`config.mk`:
```
export PLATFORM = ihp-sg13g2
export DESIGN_NAME = dmem_store_buffer
export DESIGN_NICKNAME = d
export VERILOG_FILES = /design/src/rtl/dmem_store_buffer.sv
export SDC_FILE = /design/constraint.sdc
export NUM_CORES = 1
export LEC_CHECK = 0
export ABC_AREA = 1
export BUFFER_PORTS_ARGS = -buffer_cell sg13g2_buf_2
export CAP_MARGIN = 10
export CORE_MARGIN = 20
export CORE_UTILIZATION = 30
export CTS_BUF_LIST = sg13g2_buf_2 sg13g2_buf_4 sg13g2_buf_8
export CTS_CLUSTER_SIZE = 5
export DETAILED_ROUTE_END_ITERATION = 6
export GPL_TIMING_DRIVEN = 0
export PLACE_DENSITY = 0.43
export SETUP_SLACK_MARGIN = 0.4
export SYNTH_ARGS = -nofsm -noshare
export SYNTH_HDL_FRONTEND = slang
export SYNTH_SLANG_ARGS = --single-unit
export TNS_END_PERCENT = 20
```
`constraint.sdc`:
```
create_clock -name clk -period 1.7 [get_ports clk]
set_input_delay 0.085 -clock clk [delete_from_list [all_inputs] [get_ports clk]]
set_output_delay 0.085 -clock clk [all_outputs]
set_load 0.01 [all_outputs]
```
`src/rtl/dmem_store_buffer.sv`:
```
// Posted-write store FIFO in front of the SPRAM data cache. Loads bypass queued
// stores unless they hit a queued word; the cache's clk_stall becomes a handshake.
module dmem_store_buffer #(
  parameter int DEPTH = 4
) (
  input  logic        clk,
  input  logic        reset_n,
  input  logic        cpu_memread,
  input  logic        cpu_memwrite,
  input  logic [31:0] cpu_addr,
  input  logic [31:0] cpu_write_data,
  input  logic [3:0]  cpu_sign_mask,
  output logic [31:0] cpu_read_data,
  output logic        cpu_stall,
  output logic        mem_memread,
  output logic        mem_memwrite,
  output logic [31:0] mem_addr,
  output logic [31:0] mem_write_data,
  output logic [3:0]  mem_sign_mask,
  input  logic [31:0] mem_read_data,
  input  logic        mem_stall,
  output logic        empty
);
  localparam int AW = $clog2(DEPTH);

  typedef enum logic [1:0] {M_IDLE, M_ISSUE, M_WAIT} m_state_e;

  logic [31:0]   fifo_addr_q [DEPTH];
  logic [31:0]   fifo_data_q [DEPTH];
  logic [3:0]    fifo_mask_q [DEPTH];
  logic [AW-1:0] head_q, head_d, tail_q, tail_d;
  logic [AW:0]   count_q, count_d;
  m_state_e      state_q, state_d;
  logic          seen_stall_q, seen_stall_d;
  logic          cur_load_q, cur_load_d;
  logic          ld_pend_q, ld_pend_d;
  logic [31:0]   ld_addr_q, ld_addr_d;
  logic [3:0]    ld_mask_q, ld_mask_d;
  logic          ld_done_q, ld_done_d;
  logic [31:0]   cpu_read_data_q, cpu_read_data_d;
  logic          mem_memread_q, mem_memread_d;
  logic          mem_memwrite_q, mem_memwrite_d;
  logic [31:0]   mem_addr_q, mem_addr_d;
  logic [31:0]   mem_write_data_q, mem_write_data_d;
  logic [3:0]    mem_sign_mask_q, mem_sign_mask_d;

  logic [DEPTH-1:0] hit;
  logic             conflict, complete, pop, push, accept_load, ld_busy;
  logic             load_cand, store_cand, issue;
  logic [AW:0]      rem;
  logic [AW-1:0]    head_nx;

  // An entry is live when its distance from head is below count.
  genvar gi;
  generate
    for (gi = 0; gi < DEPTH; gi++) begin : g_hit
      logic [AW-1:0] ofs;
      assign ofs     = AW'(gi) - head_q;
      assign hit[gi] = ({1'b0, ofs} < count_q) &&
                       (fifo_addr_q[gi][31:2] == cpu_addr[31:2]);
    end
  endgenerate

  assign conflict    = |hit;
  assign complete    = (state_q == M_WAIT) && !mem_stall && seen_stall_q;
  assign pop         = complete && !cur_load_q;
  assign ld_busy     = ld_pend_q || ((state_q != M_IDLE) && cur_load_q);
  assign accept_load = cpu_memread && !ld_done_q && !ld_busy && !conflict;
  assign push        = cpu_memwrite && !cpu_memread &&
                       ((count_q < (AW+1)'(DEPTH)) || pop);
  assign rem         = count_q - (AW+1)'(pop);
  assign head_nx     = head_q + AW'(pop);
  assign load_cand   = ld_pend_q || accept_load;
  // A store pushed while nothing else is queued is issued straight from the inputs.
  assign store_cand  = (rem != '0) || push;

  always_comb begin
    cpu_stall = 1'b0;
    if (!reset_n)          cpu_stall = 1'b0;
    else if (cpu_memread)  cpu_stall = !ld_done_q;
    else if (cpu_memwrite) cpu_stall = !push;
  end

  always_comb begin
    state_d          = state_q;
    seen_stall_d     = seen_stall_q;
    cur_load_d       = cur_load_q;
    ld_pend_d        = ld_pend_q;
    ld_addr_d        = ld_addr_q;
    ld_mask_d        = ld_mask_q;
    ld_done_d        = 1'b0;
    cpu_read_data_d  = cpu_read_data_q;
    mem_memread_d    = 1'b0;
    mem_memwrite_d   = 1'b0;
    mem_addr_d       = mem_addr_q;
    mem_write_data_d = mem_write_data_q;
    mem_sign_mask_d  = mem_sign_mask_q;
    head_d           = head_nx;
    tail_d           = tail_q + AW'(push);
    count_d          = count_q + (AW+1)'(push) - (AW+1)'(pop);
    issue            = 1'b0;

    if (accept_load) begin
      ld_pend_d = 1'b1;
      ld_addr_d = cpu_addr;
      ld_mask_d = cpu_sign_mask;
    end

    case (state_q)
      M_IDLE: begin
        if (!mem_stall && (load_cand || store_cand)) issue = 1'b1;
      end
      M_ISSUE: begin
        state_d      = M_WAIT;
        seen_stall_d = 1'b0;
      end
      M_WAIT: begin
        if (mem_stall) begin
          seen_stall_d = 1'b1;
        end else if (seen_stall_q) begin
          if (cur_load_q) begin
            cpu_read_data_d = mem_read_data;
            ld_done_d       = 1'b1;
          end
          if (load_cand || store_cand) issue = 1'b1;
          else                         state_d = M_IDLE;
        end
      end
      default: state_d = M_IDLE;
    endcase

    if (issue) begin
      state_d = M_ISSUE;
      if (load_cand) begin
        mem_memread_d   = 1'b1;
        cur_load_d      = 1'b1;
        ld_pend_d       = 1'b0;
        mem_addr_d      = ld_pend_q ? ld_addr_q : cpu_addr;
        mem_sign_mask_d = ld_pend_q ? ld_mask_q : cpu_sign_mask;
      end else if (rem != '0) begin
        mem_memwrite_d   = 1'b1;
        cur_load_d       = 1'b0;
        mem_addr_d       = fifo_addr_q[head_nx];
        mem_write_data_d = fifo_data_q[head_nx];
        mem_sign_mask_d  = fifo_mask_q[head_nx];
      end else begin
        mem_memwrite_d   = 1'b1;
        cur_load_d       = 1'b0;
        mem_addr_d       = cpu_addr;
        mem_write_data_d = cpu_write_data;
        mem_sign_mask_d  = cpu_sign_mask;
      end
    end
  end

  always_ff @(posedge clk) begin
    if (!reset_n) begin
      state_q          <= M_IDLE;
      seen_stall_q     <= 1'b0;
      cur_load_q       <= 1'b0;
      ld_pend_q        <= 1'b0;
      ld_addr_q        <= '0;
      ld_mask_q        <= '0;
      ld_done_q        <= 1'b0;
      cpu_read_data_q  <= '0;
      mem_memread_q    <= 1'b0;
      mem_memwrite_q   <= 1'b0;
      mem_addr_q       <= '0;
      mem_write_data_q <= '0;
      mem_sign_mask_q  <= '0;
      head_q           <= '0;
      tail_q           <= '0;
      count_q          <= '0;
    end else begin
      state_q          <= state_d;
      seen_stall_q     <= seen_stall_d;
      cur_load_q       <= cur_load_d;
      ld_pend_q        <= ld_pend_d;
      ld_addr_q        <= ld_addr_d;
      ld_mask_q        <= ld_mask_d;
      ld_done_q        <= ld_done_d;
      cpu_read_data_q  <= cpu_read_data_d;
      mem_memread_q    <= mem_memread_d;
      mem_memwrite_q   <= mem_memwrite_d;
      mem_addr_q       <= mem_addr_d;
      mem_write_data_q <= mem_write_data_d;
      mem_sign_mask_q  <= mem_sign_mask_d;
      head_q           <= head_d;
      tail_q           <= tail_d;
      count_q          <= count_d;
    end
  end

  always_ff @(posedge clk) begin
    if (push) begin
      fifo_addr_q[tail_q] <= cpu_addr;
      fifo_data_q[tail_q] <= cpu_write_data;
      fifo_mask_q[tail_q] <= cpu_sign_mask;
    end
  end

  assign cpu_read_data  = cpu_read_data_q;
  assign mem_memread    = mem_memread_q;
  assign mem_memwrite   = mem_memwrite_q;
  assign mem_addr       = mem_addr_q;
  assign mem_write_data = mem_write_data_q;
  assign mem_sign_mask  = mem_sign_mask_q;
  assign empty          = (count_q == '0) && (state_q == M_IDLE) && !ld_pend_q;

endmodule

```
==> flow_summary_export.csv, run 1 <==
group,metric,value,unit
clock_network,cts_sinks,423,
global_route,use_metal4,0.0627,%
global_route,grt_usage,9.71,%
yosys,netlist_instances,2777,
detailed_routing,first_pass_iters,7,
final_layout,stdcell_count,3818,
sta,period_share,129,%
clock_network,numCtsBuffers,102,
flow_run,max-cap-violations,0,
detailed_routing,vias_per_cell,5.54,
yosys,synth_common_cells,"nand2_1 (551), o21ai_1 (447), dfrbpq_1 (423)",
floorplanning,core-area,139000,µm²
sta,fanout_violations,1,
clock_network,clk_latency,0.39,ns
yosys,avgSynthCellArea,15.3,µm²
sta,grt_setup_unrepaired,"true",
detailed_routing,drt_iter0_markers,942,
yosys,synth_seq_cells,423,
power_and_ir_drop,p_per_area,524,nW/µm²
yosys,yosys_warnings,1,
final_layout,fillCellCount,8874,
worst_setup_path,endpoint_kind,"flip-flop",
worst_setup_path,start_kind,"primary input",
final_layout,postLayoutCoreUtil,40.4,%
yosys,synth.top_cell.area_share,48.7,%
final_layout,area_delta_synth_final,32.4,%
sta,setup_violations,108,
yosys,ys_types,30,
place,hpwl,101000,µm
clock_network,cts_max_level,4,
sta,layout_setup_ws,-0.498,ns
clock_network,clk_pin_slew,0.03,ns
worst_setup_path,crit_arrival,2.47,ns
sta,worstMarginPinSlew,0.474,ns
yosys,ys_seq_area_share,48.7,%
power_and_ir_drop,vdd_drop_max,32.4,mV
detailed_routing,route.vias.total,21100,
floorplanning,fp.dieH,417,µm
yosys,synth_ff_type,"dfrbpq_1",
place,dp.cells,3561,
worst_setup_path,cp.required,1.97,ns
sta,fin_skew,0.0152,ns
final_layout,drive_gt1_share,22.4,%
place,gp_congestion,0.480,
detailed_routing,ant_nets,0,
detailed_routing,wl,131000,µm
power_and_ir_drop,totalPowerFinal,29500,µW
outcome,status,"finished with violations",
place,io_buffer_count,177,
global_route,grt_pass1_wl,185000,µm
worst_setup_path,critPathMaxFanout,8,
sta,clock.fmax,455,MHz
clock_network,ctsRootBufferMaster,"buf_8",
global_route,use_metal2,21.7,%
worst_hold_path,hold_class,"primary input to flip-flop",
outcome,violations,"fanout limit, setup timing",
yosys,post-synth-top-count-cell,"nand2_1",
place,place_ws,-1.24,ns
floorplanning,ios,209,
floorplanning,start_util,30.5,%
final_layout,antennaDiodeCount,0,
worst_setup_path,setup.worst_path.class,"primary input to flip-flop",
final_layout,seqCellArea,20700,µm²
global_route,grtUsagemetal3,17.4,%
floorplanning,n_tap_cell,0,
global_route,antenna_found_initial,0,
sta,fin_crit,2.20,ns
sta,finalMaxSlewViolations,0,
global_route,grt_max_degree,17,
global_route,grt_pass1_vias,22500,
yosys,netlist_area,42500,µm²
sta,finalHoldViolations,0,
detailed_routing,drcViolationCount,0,
global_route,gr-total-overflow,0,
clock_network,ctsLongestPathBuffers,3,
detailed_routing,avgRoutedWirePerCell,34.2,µm
final_layout,nets,3913,
final_layout,multi_input_area,18200,µm²
power_and_ir_drop,cellLeakagePower,5.54,µW
floorplanning,rows,98,
floorplanning,die_w,417,µm
yosys,synth_top_area_cell,"dfrbpq_1",
clock_network,tritoncts,"done",
sta,relSlewSlack,81.1,%
floorplanning,dieArea,174000,µm²
yosys,synth_area_leaders,"dfrbpq_1 (49%), o21ai_1 (9.5%), nand2_1 (9.4%), nand2b_1 (3.9%), a21oi_1 (3.7%)",
global_route,top_usage_layer,"Metal2",
## sequential cells by signal (all words and copies together), names as in the netlist, 2 cells and up
register        flops
mem_addr           32
cpu_read_data      32
state_q             2
ld_mask_q           4
fifo_data_q       128
count_q             3
fifo_addr_q       128
head_q              2
ld_addr_q          32
mem_write_data     32
mem_sign_mask       4
tail_q              2
fifo_mask_q        16
## per-layer routing
metal	part of all wire [%]	up-vias	wire (µm)
Metal1	-	11000	-
Metal3	49	318	63900
Metal2	49	9808	64500
Metal5	0.083	-	109
Metal4	1.8	12	2320
## layout by cell type, fill, tap and decap left out, types with 4 or more instances in the layout
cell type | Yosys | final
a21oi_1 | 175 | 158
a21oi_2 | 1 | 18
buf_1 | 62 | 124
buf_16 | 6 | 36
buf_2 | 60 | 248
buf_4 | 43 | 87
buf_8 | 54 | 248
dfrbpq_1 | 423 | 419
dfrbpq_2 | 0 | 4
dlygate4sd3_1 | 0 | 100
inv_1 | 115 | 114
inv_2 | 3 | 5
inv_4 | 5 | 5
inv_8 | 4 | 4
nand2_1 | 551 | 498
nand2_2 | 53 | 106
nand2b_1 | 185 | 185
nand2b_2 | 17 | 17
nand3_1 | 154 | 154
nand4_1 | 7 | 7
nor2_1 | 175 | 164
nor2_2 | 32 | 43
nor2b_1 | 41 | 39
nor2b_2 | 33 | 35
nor3_1 | 9 | 8
o21ai_1 | 447 | 447
tiehi | 1 | 423
xnor2_1 | 98 | 98
xor2_1 | 20 | 20
## report_power, final
group          total (µW)  switching (µW)  internal [µW]
Sequential          16200             620          15600
Clock                8100            3230           4860
Combinational        5220            2660           2560
Total               29500            6520          23000
## cell families (layout without fill, tap and decap cells)
group | count (synthesis) | count (layout) | share of synthesized area (%)
AND/OR/NAND/NOR | 1258 | 1258 | 24.6
AO/OA/AOI/OAI | 625 | 625 | 13.4
flip-flops | 423 | 423 | 48.7
buffers and inverters | 352 | 971 | 9.26
XOR/XNOR | 118 | 118 | 4.03
other | 1 | 423 | 0.0171
## stage by stage
stage | cell area, µm² | hold WS [ns] | setup TNS (ns)
2_1_floorplan | 45600 | 0.195 | 0
3_5_place_dp | 48500 | 0.278 | -201.29
4_1_cts | 55200 | 0.00880 | -40.08
6_report | 56300 | 0.0583 | -36.34
3_3_place_gp | 47200 | 0.275 | -36.23
5_1_grt | 56300 | 0.0134 | -53.73
## worst paths after layout
check | startpoint | end | slack, ns | depth (start not counted)
max | cpu_addr[15] | mem_addr[26] | -0.50 | 20
max reg2reg | fifo_addr_q[2][11] | mem_addr[26] | -0.45 | 19
min reg2reg | cpu_read_data[30] | cpu_read_data[30] | 0.28 | 2
min | cpu_addr[7] | fifo_addr_q[1][7] | 0.06 | 3
## critical path, cell delays in order
cell and delay (ns):
buf_8 0.07, dlygate4sd3_1 0.50, inv_4 0.12, o21ai_1 0.10, nor3_1 0.10, nor2b_1 0.14
nand2_2 0.13, nor2_2 0.09, nor2_2 0.05, buf_8 0.08, nand2_2 0.04, buf_8 0.07
nand2_2 0.05, buf_8 0.09, buf_16 0.08, buf_16 0.08, buf_16 0.08, o21ai_1 0.36
nand2_2 0.11, nand2_1 0.04
## layout make-up
cell class / count / share of cell area (%)
Tie cell: 423 / 5.45
Multi-Input combinational cell: 2001 / 32.3
Timing Repair Buffer: 505 / 12.8
Clock inverter: 1 / 0.0129
Buffer: 225 / 6.45
Clock buffer: 113 / 4.73
Inverter: 127 / 1.38
Sequential cell: 423 / 36.8
## repair_timing
action / CTS / global route
pin swaps: 71 / 40
gates resized for setup: 311 / 205
setup buffers: 35 / 8
endpoints found under the hold margin: 305 / 0
setup endpoints to repair: 399 / 422
hold buffers: 100 / 0
No activity file was read; power rests on OpenSTA's default activity.
==> run 2: changes to the inputs <==
--- a/config.mk
+++ b/config.mk
@@ -8,3 +8,2 @@
 export ABC_AREA = 1
-export BUFFER_PORTS_ARGS = -buffer_cell sg13g2_buf_2
 export CAP_MARGIN = 10
@@ -15,4 +14,5 @@
 export DETAILED_ROUTE_END_ITERATION = 6
+export DONT_BUFFER_PORTS = 1
 export GPL_TIMING_DRIVEN = 0
-export PLACE_DENSITY = 0.43
+export PLACE_DENSITY = 0.41
 export SETUP_SLACK_MARGIN = 0.4
==> constraint.sdc (replaced) <==
create_clock -name clk -period 1.7 [get_ports clk]
set_input_delay 0.255 -clock clk [delete_from_list [all_inputs] [get_ports clk]]
set_output_delay 0.255 -clock clk [all_outputs]
set_load 0.01 [all_outputs]
==> run 2 against run 1 <==
  * Die area unchanged
  * Global-route usage hardly changed
  * Clock power is essentially flat
  * Clock skew increased by 0.0023 ns
  * Register-to-register slack worse by 0.16 ns
  * Combinational power is 5.0% lower
  * Utilization decreased by 0.65 points
  * Maximum frequency shrank 4.7%
  * The flow still finishes with violations (fanout limit, setup timing)
==> flow_summary_export.csv, run 2 (synthesis results as in run 1) <==
group,metric,value,unit
outcome,status,"finished with violations",
outcome,violations,"fanout limit, setup timing",
floorplanning,ios,209,
worst_hold_path,hold_depth,2,
sta,finalHoldViolations,0,
global_route,grt_pass1_vias,21600,
sta,clock.fmax,434,MHz
place,gp_congestion,0.479,
sta,setup_violations,138,
floorplanning,die_w,417,µm
detailed_routing,dr_wl_metal3,64400,µm
detailed_routing,avgRoutedWirePerCell,36.0,µm
floorplanning,dieArea,174000,µm²
final_layout,nets,3742,
global_route,grt_usage,9.68,%
sta,fin_skew,0.0175,ns
sta,grt_setup_unrepaired,"true",
sta,whs,0.0589,ns
worst_setup_path,crit_top_cell,"buf_1",
place,io_buffer_count,0,
sta,fin_crit,2.31,ns
power_and_ir_drop,cellLeakagePower,5.60,µW
clock_network,ctsRootBufferMaster,"buf_8",
worst_setup_path,setup.worst_path.class,"flip-flop to flip-flop",
worst_setup_path,critPathMaxStageDelay,0.19,ns
clock_network,clk_latency,0.40,ns
place,hpwl,102000,µm
detailed_routing,wl,131000,µm
worst_setup_path,critPathMaxFanout,2,
detailed_routing,drt-metal2-wl,64500,µm
worst_setup_path,cp.required,1.97,ns
global_route,gr-total-overflow,0,
final_layout,postLayoutCoreUtil,39.8,%
final_layout,antennaDiodeCount,0,
worst_setup_path,ff2ff_path_depth,32,
worst_setup_path,start_kind,"flip-flop",
worst_setup_path,endpoint_kind,"flip-flop",
worst_hold_path,hold_class,"primary input to flip-flop",
place,postPlaceCellArea,47200,µm²
final_layout,area_delta_synth_final,30.3,%
power_and_ir_drop,totalPowerFinal,29300,µW
worst_setup_path,slowest_stage,"dfrbpq_2",
detailed_routing,first_pass_iters,5,
global_route,grt_max_degree,17,
floorplanning,core-area,139000,µm²
floorplanning,n_tap_cell,0,
clock_network,cts_max_level,4,
power_and_ir_drop,p_per_area,529,nW/µm²
final_layout,multi_input_area,18200,µm²
detailed_routing,ant_nets,0,
clock_network,clk_pin_slew,0.03,ns
place,place_ws,-1.44,ns
floorplanning,fp.dieH,417,µm
floorplanning,rows,98,
sta,layout_setup_ws,-0.607,ns
global_route,grt_pass1_wl,183000,µm
worst_setup_path,crit_arrival,2.58,ns
power_and_ir_drop,vdd_drop_max,10.3,mV
sta,finalMaxSlewViolations,0,
clock_network,numCtsBuffers,102,
global_route,antenna_found_initial,0,
detailed_routing,route.vias.total,20600,
clock_network,ctsLongestPathBuffers,3,
final_layout,top_regs,"fifo_addr_q (128), fifo_data_q (128)",
detailed_routing,drt_iter0_markers,869,
clock_network,cts_sinks,423,
detailed_routing,metal4WireLength,2370,µm
sta,relSlewSlack,83.1,%
sta,fanout_violations,1,
detailed_routing,drcViolationCount,0,
final_layout,fillCellCount,8862,
clock_network,tritoncts,"done",
final_layout,seqCellArea,20700,µm²
floorplanning,start_util,30.5,%
final_layout,stdcell_area,55400,µm²
final_layout,drive_gt1_share,18.7,%
final_layout,final_common_cell,"nand2_1",
final_layout,final_cell_mix,"nand2_1 (513), o21ai_1 (447), tiehi (423)",
flow_run,max-cap-violations,0,
sta,worstMarginPinSlew,0.425,ns
sta,period_share,136,%
detailed_routing,vias_per_cell,5.64,
[run 2: cell count changes in the layout (fill, tap and decap cells not counted), moves of 15 or more]
cell / previous run / this run
dlygate4sd3_1: 100 / 60
buf_2: 248 / 89
buf_1: 124 / 163
nand2_2: 106 / 91
buf_16: 36 / 76
nand2_1: 498 / 513
buf_4: 87 / 50
[run 2: repair_timing]
action,CTS,global route
hold buffers,48,12
pin swaps,63,65
resized for setup,295,267
endpoints found under the hold margin,54,23
endpoints found under the setup margin,406,423
setup buffers,69,20
[run 2: final timing paths]
check                  endpoint          startpoint  slack, ns
min reg2reg  fifo_data_q[0][30]  fifo_data_q[0][30]       0.28
max                  state_q[1]          state_q[0]      -0.61
max reg2reg          state_q[1]          state_q[0]      -0.61
min           fifo_data_q[0][2]   cpu_write_data[2]       0.06
[run 2: area by class of cell]
class | count | share of cell area, %
clock buffers | 113 | 4.81
flip-flops and latches | 423 | 37.4
plain buffers | 225 | 7.66
repair buffers | 334 | 10.4
inverters | 127 | 1.42
multi-input cells | 2001 | 32.8
clock inverters | 1 | 0.0131
tie cells | 423 | 5.54
[run 2: power by group]
group          total, µW  switching, µW  internal (µW)
Sequential         16300            682          15600
Clock               8070           3200           4860
Combinational       4960           2560           2400
Total              29300           6440          22900
[run 2: critical path: cells and delay by family, from the launching register on]
| family | cells | cell delay (ns) |
|---|---|---|
| buffers and inverters | 29 | 1.82 |
| DFF | 1 | 0.19 |
| and+or+nand+nor | 2 | 0.11 |
| AOI/OAI and AO/OA | 1 | 0.07 |
[run 2: per-stage QoR]
step	std cells	TNS, ns
6_report	3647	-31.28
5_1_grt	3647	-61.61
4_1_cts	3615	-56.60
3_5_place_dp	3384	-237.01
3_3_place_gp	3199	-58.47
2_1_floorplan	3199	0
[run 2: routing by layer]
metal	vias to the layer above	global-route usage [%]	share of wire [%]
Metal1	10700	-	-
Metal2	9596	21.6	49
Metal3	310	17.4	49
Metal4	4	0.0289	1.8
Metal5	-	0	0.0099
==> run 3: changes to the inputs <==
Settings changed: CELL_PAD_IN_SITES_DETAIL_PLACEMENT from default to 1, CELL_PAD_IN_SITES_GLOBAL_PLACEMENT from default to 1, PLACE_DENSITY 0.41 to 0.5.
==> run 3 against run 2 <==
  * The flow still finishes with violations (fanout limit, setup timing)
  * Count of clock-buffer cells in the layout stayed put
  * Hold slack worse by 0.0062 ns
  * Final cell count shrank 0.11%
  * Worst setup slack got worse by 0.083 ns
  * Combinational power rose by 4.8%
  * Wire length up 4.7%
  * Global-route usage up 0.46 points
  * Total power rose by 0.94%
  * Non-clock buffer count shrank 4
  * Critical path type unchanged
  * Critical endpoint is now seen_stall_q
  * Largest cell class unchanged
  * Highest routed layer unchanged
==> flow_summary_export.csv, run 3 (synthesis results as in run 1) <==
group,metric,value,unit
place,hpwl,107000,µm
flow_run,max-cap-violations,0,
floorplanning,n_tap_cell,0,
sta,finalHoldViolations,0,
final_layout,top_regs,"fifo_addr_q (128), fifo_data_q (128)",
sta,fin_skew,0.0136,ns
global_route,grt_max_degree,17,
final_layout,postLayoutCoreUtil,40.4,%
worst_setup_path,endpoint_kind,"flip-flop",
place,io_buffer_count,0,
global_route,antenna_found_initial,1,
final_layout,nets,3738,
clock_network,ctsLongestPathBuffers,3,
sta,setup_violations,124,
final_layout,stdcell_count,3643,
worst_hold_path,hold_class,"primary input to flip-flop",
place,gp_congestion,0.479,
worst_setup_path,start_kind,"flip-flop",
clock_network,tritoncts,"done",
worst_setup_path,cp.required,1.96,ns
sta,finalMaxSlewViolations,0,
final_layout,multi_input_area,18400,µm²
detailed_routing,dr_wl_metal3,66000,µm
floorplanning,start_util,30.5,%
detailed_routing,drt_iter0_markers,932,
clock_network,cts_sinks,423,
floorplanning,ios,209,
detailed_routing,vias_per_cell,5.65,
sta,grt_setup_unrepaired,"true",
detailed_routing,route.vias.total,20600,
sta,relSlewSlack,84.9,%
worst_setup_path,crit_top_cell,"buf_1",
detailed_routing,ant_nets,0,
power_and_ir_drop,cellLeakagePower,5.30,µW
sta,fin_crit,2.39,ns
global_route,grt_pass1_vias,22400,
floorplanning,core-area,139000,µm²
floorplanning,rows,98,
power_and_ir_drop,totalPowerFinal,29600,µW
detailed_routing,drcViolationCount,0,
clock_network,cts_max_level,4,
final_layout,final_common_cell,"nand2_1",
sta,layout_setup_ws,-0.690,ns
detailed_routing,wl,137000,µm
final_layout,seqCellArea,20700,µm²
final_layout,area_delta_synth_final,32.4,%
worst_setup_path,setup.worst_path.class,"flip-flop to flip-flop",
sta,finalSetupTns,-40.17,ns
worst_setup_path,critPathMaxFanout,2,
power_and_ir_drop,vdd_drop_max,10.0,mV
place,dp.cells,3383,
worst_setup_path,crit_arrival,2.65,ns
detailed_routing,highest_layer,"Metal5",
final_layout,drive_gt1_share,21.2,%
floorplanning,dieArea,174000,µm²
detailed_routing,drt-metal2-wl,69800,µm
sta,period_share,141,%
clock_network,ctsRootBufferMaster,"buf_8",
final_layout,antennaDiodeCount,0,
clock_network,clk_latency,0.40,ns
sta,clock.fmax,418,MHz
global_route,grt_pass1_wl,192000,µm
worst_setup_path,slowest_stage,"dfrbpq_2",
detailed_routing,first_pass_iters,5,
global_route,gr-total-overflow,0,
place,place_ws,-1.43,ns
detailed_routing,avgRoutedWirePerCell,37.7,µm
final_layout,final_cell_mix,"nand2_1 (475), o21ai_1 (447), tiehi (423)",
power_and_ir_drop,p_per_area,525,nW/µm²
clock_network,clk_pin_slew,0.03,ns
floorplanning,die_w,417,µm
final_layout,fillCellCount,9691,
floorplanning,fp.dieH,417,µm
clock_network,numCtsBuffers,102,
outcome,violations,"fanout limit, setup timing",
worst_setup_path,critPathMaxStageDelay,0.19,ns
detailed_routing,metal4WireLength,1640,µm
sta,fanout_violations,1,
global_route,grt_usage,10.1,%
outcome,status,"finished with violations",
worst_setup_path,reg2reg_slack,-0.69,ns
sta,worstMarginPinSlew,0.378,ns
-- run 3: what timing repair did --
item                       CTS  global route
hold buffers                41             8
hold endpoints to repair    42            14
setup endpoints to repair  418           422
setup buffers               69            27
pin swaps                   90            97
gates cloned                 0             0
gates resized for setup    371           349
-- run 3: path summary, 6_finish.rpt --
| path | start | end | cells after the start |
|---|---|---|---|
| worst max-delay path | state_q[0] | seen_stall_q | 33 |
| worst min-delay path | cpu_addr[6] | fifo_addr_q[1][6] | 3 |
| worst max register to register | state_q[0] | seen_stall_q | 33 |
| worst min register to register | fifo_data_q[3][26] | fifo_data_q[3][26] | 2 |
-- run 3: layer usage --
layer   vias to the layer above  global-route usage (%)
Metal2                     9710                    22.9
Metal1                    10600                       -
Metal5                        -                       0
Metal3                      220                    18.0
Metal4                        4                  0.0699
-- run 3: cell type report --
type | count | area share [%]
clock buffers | 113 | 4.73
flip-flops and latches | 423 | 36.8
repair buffers | 330 | 11.1
tie cells | 423 | 5.45
multi-input cells | 2001 | 32.7
inverters | 127 | 1.41
clock inverters | 1 | 0.0129
plain buffers | 225 | 7.84
-- run 3: where the power goes --
group,internal [µW],switching [µW]
Clock,4860,3240
Sequential,15600,682
Combinational,2550,2650
Total,23000,6570
-- run 3: worst max-delay path: cells and delay by family, from the launching register on --
kind | cells | cell delay, ns
DFF | 1 | 0.19
buffers and inverters | 30 | 1.90
and+or+nand+nor | 2 | 0.08
AOI/OAI and AO/OA | 1 | 0.06
-- run 3: per-stage QoR --
step                hold slack, ns  area (µm²)
floorplan                    0.265       45800
global placement             0.275       45800
detailed placement           0.279       47200
CTS                        0.00170       53700
global route              0.000422       56300
finish                      0.0527       56300
